## src/rtl/dac_sample_scheduler.sv

```systemverilog
// Sample FIFO and strobe sequencer for the CIC-interpolated sigma-delta DAC path.
// Primes the FIFO, then emits int_ena / comb_ena and pops one sample per comb_ena.
module dac_sample_scheduler #(
  parameter int unsigned BITLEN     = 16,
  parameter int unsigned OSR        = 1024,
  parameter int unsigned INT_DIV    = 1,
  parameter int unsigned FIFO_DEPTH = 8,
  parameter int unsigned PRIME_LVL  = 4
) (
  input  logic                          clk,
  input  logic                          rst,
  input  logic                          ena,
  input  logic [BITLEN-1:0]             s_data,
  input  logic                          s_valid,
  output logic                          s_ready,
  output logic [BITLEN-1:0]             cic_data,
  output logic                          comb_ena,
  output logic                          int_ena,
  output logic                          running,
  output logic [$clog2(FIFO_DEPTH):0]   fifo_level,
  output logic                          underrun,
  input  logic                          underrun_clr
);

  localparam int unsigned AW  = $clog2(FIFO_DEPTH);
  localparam int unsigned LW  = AW + 1;
  localparam int unsigned LW1 = LW + 1;
  localparam int unsigned DW  = (INT_DIV > 1) ? $clog2(INT_DIV) : 1;
  localparam int unsigned PW  = $clog2(OSR);

  typedef enum logic [1:0] {StIdle, StPrime, StRun} state_e;

  state_e            state_q;
  logic [AW-1:0]     wr_ptr_q, rd_ptr_q;
  logic [LW-1:0]     level_q, level_d;
  logic [DW-1:0]     div_q, div_d;
  logic [PW-1:0]     phase_q, phase_d;
  logic [BITLEN-1:0] cic_data_q;
  logic              int_ena_q, comb_ena_q, underrun_q;
  logic [BITLEN-1:0] mem [FIFO_DEPTH];

  logic push, primed, run_next, int_d, comb_d, pop_hit, pop_miss;

  assign s_ready  = (state_q != StIdle) && (level_q != LW'(FIFO_DEPTH));
  assign push     = s_valid && s_ready;
  assign primed   = ({1'b0, level_q} + LW1'(push)) >= LW1'(PRIME_LVL);
  assign run_next = ena && ((state_q == StRun) || ((state_q == StPrime) && primed));

  // Counters describe the cycle about to start; both restart from zero on RUN entry.
  always_comb begin
    div_d   = '0;
    phase_d = '0;
    if (state_q == StRun) begin
      div_d   = (div_q == DW'(INT_DIV - 1)) ? '0 : div_q + DW'(1);
      phase_d = int_ena_q ? phase_q + PW'(1) : phase_q;
    end
  end

  assign int_d    = run_next && (div_d == DW'(INT_DIV - 1));
  assign comb_d   = int_d && (phase_d == '0);
  assign pop_hit  = comb_d && (level_q != '0);
  assign pop_miss = comb_d && (level_q == '0);

  always_comb begin
    level_d = level_q;
    case ({push, pop_hit})
      2'b10:   level_d = level_q + LW'(1);
      2'b01:   level_d = level_q - LW'(1);
      default: level_d = level_q;
    endcase
  end

  always_ff @(posedge clk or posedge rst) begin
    if (rst) begin
      state_q    <= StIdle;
      wr_ptr_q   <= '0;
      rd_ptr_q   <= '0;
      level_q    <= '0;
      div_q      <= '0;
      phase_q    <= '0;
      cic_data_q <= '0;
      int_ena_q  <= 1'b0;
      comb_ena_q <= 1'b0;
      underrun_q <= 1'b0;
    end else if (!ena) begin
      state_q    <= StIdle;
      wr_ptr_q   <= '0;
      rd_ptr_q   <= '0;
      level_q    <= '0;
      div_q      <= '0;
      phase_q    <= '0;
      cic_data_q <= '0;
      int_ena_q  <= 1'b0;
      comb_ena_q <= 1'b0;
      underrun_q <= underrun_q & ~underrun_clr;
    end else begin
      unique case (state_q)
        StIdle:  state_q <= StPrime;
        StPrime: if (primed) state_q <= StRun;
        StRun:   state_q <= StRun;
        default: state_q <= StIdle;
      endcase
      div_q      <= div_d;
      phase_q    <= phase_d;
      int_ena_q  <= int_d;
      comb_ena_q <= comb_d;
      level_q    <= level_d;
      if (push) wr_ptr_q <= wr_ptr_q + AW'(1);
      if (pop_hit) begin
        cic_data_q <= mem[rd_ptr_q];
        rd_ptr_q   <= rd_ptr_q + AW'(1);
      end
      if (pop_miss)          underrun_q <= 1'b1;
      else if (underrun_clr) underrun_q <= 1'b0;
    end
  end

  always_ff @(posedge clk) begin
    if (push) mem[wr_ptr_q] <= s_data;
  end

  assign cic_data   = cic_data_q;
  assign comb_ena   = comb_ena_q;
  assign int_ena    = int_ena_q;
  assign running    = (state_q == StRun);
  assign fifo_level = level_q;
  assign underrun   = underrun_q;

endmodule

```

## config.mk

```make
export PLATFORM = asap7
export DESIGN_NAME = dac_sample_scheduler
export DESIGN_NICKNAME = d
export VERILOG_FILES = /design/src/rtl/dac_sample_scheduler.sv
export SDC_FILE = /design/constraint.sdc
export NUM_CORES = 1
export LEC_CHECK = 0
export ABC_AREA = 1
export BUFFER_PORTS_ARGS = -buffer_cell BUFx4_ASAP7_75t_R
export CAP_MARGIN = 20
export CORE_MARGIN = 1.5
export CORE_UTILIZATION = 26
export CORNER = BC
export DETAILED_ROUTE_END_ITERATION = 8
export HOLD_SLACK_MARGIN = 6.0
export SLEW_MARGIN = 15
export SYNTH_ARGS = -nofsm -noshare
export SYNTH_HDL_FRONTEND = slang
export SYNTH_SLANG_ARGS = --single-unit
```

## constraint.sdc

```tcl
# times in ps, capacitances in fF
create_clock -name clk -period 296 [get_ports clk]
set_input_delay 29.6 -clock clk [delete_from_list [all_inputs] [get_ports clk]]
set_output_delay 29.6 -clock clk [all_outputs]
set_load 3 [all_outputs]
```

==> run summary, run 1 <==
RSZ-0062 raised after global routing -> false
Final nets -> 1074
Vias in the first global route -> 7272
M2 Wirelength -> 1140 um
First-pass GRT wire length -> 3905 um
Power Dens Cells -> 16220 nW/um^2
Non-Filler Instances -> 1221
Post-DP HPWL -> 1680 um
Ports -> 46
Num CTS Buffers -> 17
Hold Path Class -> input pin to async pin
Min Tclk post-route -> 289.2 ps
Slew @ Worst Pin -> 139.7 ps
Number of I/O port buffers -> 45
Post-synth top area cell -> DFFHQNx1
Syn. warnings -> 1
Wire length per cell -> 2.052 um
CTS max path bufs -> 2
Cell Rows -> 78
Final worst-path setup slack -> 6.817 ps
Design Area, Final -> 141.0 um^2
Setup crit start kind -> register
Reg2reg end -> fifo_level[2]
Gr usage total -> 5.231%
Clk_skew -> 11.99 ps
Area contributors post-synth -> DFFHQNx1 31%, DFFASRHQNx1 13%, NOR2x1 9.2%
Chip height -> 24.35 um
Area Overhead vs Synth -> 19.02%
Cell area after synthesis -> 118.5 um^2
Fraction of layout cells with a size suffix above 1 -> 26.48%
Period utilization -> 97.70%
WL final -> 2506 um
Peak Freq -> 3458 MHz
Critical path arrival -> 330 ps
VDD IR max -> 5.582 mV
Final Wtd Congestion -> 0.5569
Placed insts -> 1147
Post-DR vias/cell -> 6.571
Detail Route Antenna Nets -> 0
Initial core utilization -> 26.38%
Critical-path maximum fanout -> 4
Tot Pwr -> 2.288 mW
Clock-pin slew on the worst setup and hold paths -> 11 ps
Outcome -> completed
M4 wire len -> 154 um
Final hold vios -> 0
DR iter-0 viols -> 259
FF-to-FF Start -> phase_q[3]
WL M3 -> 1172 um
Critical path required time -> 337 ps
Pin count of the biggest net entering global routing -> 35
Die W -> 24.35 um
Cells after synthesis -> 917
R2R depth -> 13
N_diodes -> 0
Synthesized flop and latch total -> 169
Core area -> 449.2 um^2
Hold WS -> 5.848 ps
Clock sink count -> 169
CTS tree -> done
Dpl cell area -> 129.5 um^2
Distinct cells, synth -> 34
Slew margin rel. -> 56.35%
Final setup fails -> 0
Clk root buf -> BUFx8
Syn Area/Cell -> 0.1292 um^2
Via Count -> 8023
Overflow after GRT -> 0
Post-synth top area share -> 31.50%
Fin. max-slew vios -> 0
First-pass DRT Iterations -> 4
Die area -> 592.9 um^2
Max_cap viols -> 0
FILL cells -> 2046
Internal reg-to-reg setup slack -> 7 ps
Crit Path Category -> register to register
DRC -> 0
CTS H-tree lvls -> 4
Register area share after synthesis -> 44.61%
Lkg Pwr -> 85.26 nW
Post-place setup slack -> 3.764 ps
Clock Latency Late Sink -> 66 ps
CP Capture Type -> register
[report_power, final]
part	leakage [nW]	total [mW]	internal, mW	switching [mW]
Combinational	53.6	0.297	0.157	0.140
Sequential	24.4	0.936	0.892	0.0436
Clock	7.21	1.06	0.634	0.422
Total	85.3	2.29	1.68	0.605
[critical path, stage by stage (launching register included)]
cell and delay (ps):
DFFASRHQNx1 56, NOR3x1 26, NAND2x2 17, BUFx3 16, OAI21x1 9, NAND2x2 15
AND3x1 24, NAND2x2 11, NOR3x2 11, NAND2x2 9, FAx1 18, XOR2x2 30
AO21x1 12, AO22x2 16
[cells in the mapped netlist]
cell type,instances
OA22x2,16
NAND2x2,8
DFFASRHQNx1,41
AND2x2,7
NOR3x2,2
OAI21x1,17
INVx1,162
AND3x1,12
AOI21x1,30
AND4x1,1
AND3x4,1
NOR2x2,7
NOR2x1,124
AO221x1,32
OA21x2,65
OR3x1,1
NAND2x1,54
XOR2x2,3
AO21x2,3
OA211x2,1
AO22x2,1
AO32x1,18
FAx1,1
BUFx2,48
AND4x2,1
INVx2,5
AO21x1,116
NOR3x1,4
NAND3x1,3
OR2x2,1
BUFx3,1
DFFHQNx1,128
BUFx6f,2
TIEHIx1,1
[cell families after synthesis]
group / after synthesis / share of synthesized area (%)
xor gates and xnor gates: 3 / 0.4060
and+or+nand+nor: 226 / 18.33
AOI/OAI and AO/OA: 299 / 26.94
other: 1 / 0.03691
DFF: 169 / 44.61
adders and majority gates: 1 / 0.1722
buffers and inverters: 218 / 9.498
[cell type report]
class	instances	area (um^2)	share of cell area, %
multi-input cells	529	54.40	38.57
inverters	167	7.392	5.241
well taps	156	4.549	3.225
repair buffers	127	11.84	8.394
flip-flops and latches	169	52.87	37.48
clock inverters	11	1.997	1.416
tie cells	41	1.793	1.271
clock buffers	21	6.211	4.404
[layout by cell type (no fill, tap or decap), drive strengths merged]
| cell type | n |
|---|---|
| AO22 | 1 |
| XOR2 | 3 |
| NOR3 | 6 |
| NAND2 | 62 |
| DFFHQN | 128 |
| BUF | 148 |
| OR3 | 1 |
| AND2 | 7 |
| AOI21 | 30 |
| OA211 | 1 |
| AND4 | 2 |
| NAND3 | 3 |
| AO32 | 18 |
| NOR2 | 131 |
| OA21 | 65 |
| CKINVDC | 4 |
| FA | 1 |
| AND3 | 13 |
| OR2 | 1 |
| INV | 174 |
| TIEHI | 41 |
| DFFASRHQN | 41 |
| OAI21 | 17 |
| AO21 | 119 |
| OA22 | 16 |
| AO221 | 32 |
[how the worst max path moves through the flow]
stage                          endpoint       start  cells past startpoint  slack, ps
after detailed placement  fifo_level[2]     int_ena                     14          4
after global placement    fifo_level[2]     int_ena                     14          6
final                     fifo_level[2]  phase_q[3]                     13          7
after global routing      fifo_level[2]  phase_q[3]                     14       0.02
after CTS                 fifo_level[2]     int_ena                     14       0.09
after floorplan           fifo_level[2]     int_ena                     14        -11
[state kept, by name, summed over array words and instances, names as in the netlist]
name and count:
cic_data 16, comb_ena 1, fifo_level 4, int_ena 1
mem 128, phase_q 10, rd_ptr_q 3, state_q 2
underrun 1, wr_ptr_q 3
[routing by layer]
metal / track usage (%) / share of wire, % / vias up
M1: - / - / 3212
M3: 10.04 / 47 / 295
M7: 0 / 0 / -
M5: 1.144 / 1.5 / 0
M4: 1.276 / 6.1 / 46
M2: 13.08 / 45 / 4470
M6: 0 / 0 / 0
[stage by stage]
step	TNS (ps)	util, %
2_1_floorplan	-11.48	-
3_3_place_gp	0	28.83
3_5_place_dp	0	28.83
4_1_cts	0	31.22
5_1_grt	0	31.40
6_report	0	31.40
[what timing repair did]
action | in CTS | in global routing
setup endpoints to repair | 0 | 4
gates resized for setup | 0 | 2
endpoints found under the hold margin | 41 | 0
setup buffers | 0 | 7
hold buffers | 35 | 0
Note: power is estimated with default switching activity, not from simulation.
==> run 2: changes to the inputs <==
--- a/config.mk
+++ b/config.mk
@@ -13,6 +13,7 @@
 export CORNER = BC
 export DETAILED_ROUTE_END_ITERATION = 8
 export HOLD_SLACK_MARGIN = 6.0
+export RECOVER_POWER = 100
 export SLEW_MARGIN = 15
 export SYNTH_ARGS = -nofsm -noshare
 export SYNTH_HDL_FRONTEND = slang
==> run summary, run 2 (same netlist as run 1, synthesis figures left out) <==
Die area -> 592.9 um^2 (unchanged)
Dpl cell area -> 129.5 um^2 (unchanged)
Critical-path maximum fanout -> 4 (unchanged)
Period utilization -> 97.48% (was 97.70%)
Outcome -> completed (unchanged)
Vias in the first global route -> 7272 (unchanged)
Commonest non-fill, non-tap cell in the layout -> INVx1 (unchanged)
Design Area, Final -> 140.4 um^2 (was 141.0 um^2)
CTS max path bufs -> 2 (unchanged)
DR iter-0 viols -> 254 (was 259)
WL M3 -> 1176 um (was 1172 um)
N_diodes -> 0 (unchanged)
Final hold vios -> 0 (unchanged)
Detail Route Antenna Nets -> 0 (unchanged)
Slew @ Worst Pin -> 137.4 ps (was 139.7 ps)
Min Tclk post-route -> 288.6 ps (was 289.2 ps)
Critical path arrival -> 329 ps (was 330 ps)
P_sw -> 0.6044 mW (was 0.6048 mW)
Via Count -> 8035 (was 8023)
DRC -> 0 (unchanged)
Internal reg-to-reg setup slack -> 7 ps (about the same)
Core area -> 449.2 um^2 (unchanged)
Critical path required time -> 337 ps (about the same)
Fin. max-slew vios -> 0 (unchanged)
Area Overhead vs Synth -> 18.48% (was 19.02%)
Max FFs per register -> 128 (unchanged)
Setup crit start kind -> register (unchanged)
Clock-pin slew on the worst setup and hold paths -> 11 ps (about the same)
Clk_skew -> 12.40 ps (was 11.99 ps)
Crit Path Category -> register to register (unchanged)
Slew margin rel. -> 57.06% (was 56.35%)
Lkg Pwr -> 83.47 nW (was 85.26 nW)
Post-DR vias/cell -> 6.581 (was 6.571)
Max_cap viols -> 0 (unchanged)
Clock sink count -> 169 (unchanged)
First-pass DRT Iterations -> 4 (unchanged)
Pin count of the biggest net entering global routing -> 35 (unchanged)
Commonest non-fill, non-tap cells in the layout -> 162 x INVx1, 128 x DFFHQNx1, 124 x NOR2x1 (was 161 x INVx1, 128 x DFFHQNx1, 124 x NOR2x1)
M2 Wirelength -> 1151 um (was 1140 um)
Power Dens Cells -> 16280 nW/um^2 (was 16220 nW/um^2)
CP Capture Type -> register (unchanged)
Clock share of power -> 46.1% (about the same)
Switching Fraction -> 26.44% (about the same)
Cell Rows -> 78 (unchanged)
Post-DP HPWL -> 1680 um (unchanged)
Worst path slowest cell -> DFFASRHQNx1 (unchanged)
Ports -> 46 (unchanged)
Gr usage total -> 5.231% (unchanged)
Non-Filler Instances -> 1221 (unchanged)
Combinational group share of total power -> 12.9% (was 13.0%)
Peak Freq -> 3466 MHz (was 3458 MHz)
Num CTS Buffers -> 17 (unchanged)
RSZ-0062 raised after global routing -> false (unchanged)
VDD IR max -> 5.577 mV (was 5.582 mV)
Final nets -> 1074 (unchanged)
Clk root buf -> BUFx8 (unchanged)
Critical path's largest stage delay -> 56 ps (about the same)
CTS H-tree lvls -> 4 (unchanged)
Pint -> 1.682 mW (was 1.683 mW)
Final Wtd Congestion -> 0.5569 (unchanged)
FILL cells -> 2056 (was 2046)
First-pass GRT wire length -> 3905 um (unchanged)
Reg with most FFs -> mem (unchanged)
Die W -> 24.35 um (unchanged)
Chip height -> 24.35 um (unchanged)
Wire length per cell -> 2.057 um (was 2.052 um)
M4 wire len -> 143 um (was 154 um)
WL final -> 2511 um (was 2506 um)
Sequential share of power -> 40.9% (about the same)
Hold Path Class -> input pin to async pin (unchanged)
Fraction of layout cells with a size suffix above 1 -> 26.29% (was 26.48%)
Initial core utilization -> 26.38% (unchanged)
CTS tree -> done (unchanged)
Placed insts -> 1147 (unchanged)
Clock Latency Late Sink -> 66 ps (about the same)
Final setup fails -> 0 (unchanged)
Overflow after GRT -> 0 (unchanged)
Most frequent CP cell -> NAND2x2 (unchanged)
Worst-path cell chain -> NOR3x1 -> NAND2x2 -> BUFx3 -> OAI21x1 -> NAND2x2 -> AND3x1 -> NAND2x2 -> NOR3x2 -> NAND2x2 -> FAx1 -> XOR2x2 -> AO21x1 -> AO22x2 (unchanged)
Number of I/O port buffers -> 45 (unchanged)
run 2: cell type report:
| cell class | instances | area [um^2] | share of cell area (%) |
|---|---|---|---|
| sequential | 169 | 52.87 | 37.65 |
| clock buffer | 21 | 6.211 | 4.424 |
| multi-input combinational | 529 | 54.38 | 38.73 |
| timing repair buffer | 127 | 11.23 | 7.996 |
| tap | 156 | 4.549 | 3.240 |
| clock inverter | 11 | 1.997 | 1.423 |
| tie | 41 | 1.793 | 1.277 |
| inverter | 167 | 7.377 | 5.254 |
run 2: power by group through the flow:
| stage | Clock, mW | Sequential [mW] | Combinational [mW] |
|---|---|---|---|
| 2_1_floorplan | 0 | 0.957 | 0.237 |
| 3_3_place_gp | 0 | 0.959 | 0.285 |
| 3_5_place_dp | 0 | 0.959 | 0.285 |
| 4_1_cts | 1.07 | 0.937 | 0.298 |
| 5_1_grt | 1.10 | 0.939 | 0.311 |
| 6_report | 1.06 | 0.936 | 0.296 |
run 2: stage by stage:
stage | utilization, % | hold WS [ps] | power [mW] | worst slack [ps] | TNS (ps)
floorplan | - | 35.06 | 1.194 | -11.48 | -11.48
global placement | 28.83 | 44.10 | 1.244 | 6.165 | 0
detailed placement | 28.83 | 44.14 | 1.244 | 3.764 | 0
CTS | 31.22 | 7.314 | 2.302 | 0.09498 | 0
global route | 31.26 | 6.873 | 2.352 | 0.5537 | 0
finish | 31.26 | 6.742 | 2.286 | 7.450 | 0
run 2: critical path, delay by kind of cell, from the launching register on:
| kind | cells | cell delay, ps |
|---|---|---|
| flops | 1 | 56 |
| compound gates | 3 | 37 |
| xor+xnor | 1 | 30 |
| buf+inv | 1 | 16 |
| simple gates | 7 | 113 |
| fa+ha+maj | 1 | 18 |
run 2: final timing paths:
check                      startpoint       endpoint  cells after the start
max in group asynchronous         rst   cic_data[15]                      3
min                               rst    cic_data[8]                      2
max                        phase_q[3]  fifo_level[2]                     13
min reg2reg                 mem[2][2]      mem[2][2]                      2
min in group clk            s_data[2]      mem[0][2]                      4
max reg2reg                phase_q[3]  fifo_level[2]                     13
run 2: what timing repair did:
| item | in CTS | in global routing |
|---|---|---|
| resized for setup | 0 | 2 |
| hold buffers | 35 | 0 |
| setup endpoints to repair | 0 | 4 |
| setup buffers | 0 | 7 |
| hold endpoints to repair | 41 | 0 |
run 2: routing by layer:
| metal | part of all wire (%) | up-vias | track usage, % |
|---|---|---|---|
| M7 | 0 | - | 0 |
| M5 | 1.5 | 0 | 1.144 |
| M6 | 0 | 0 | 0 |
| M3 | 47 | 289 | 10.04 |
| M4 | 5.7 | 47 | 1.276 |
| M2 | 46 | 4487 | 13.08 |
| M1 | - | 3212 | - |
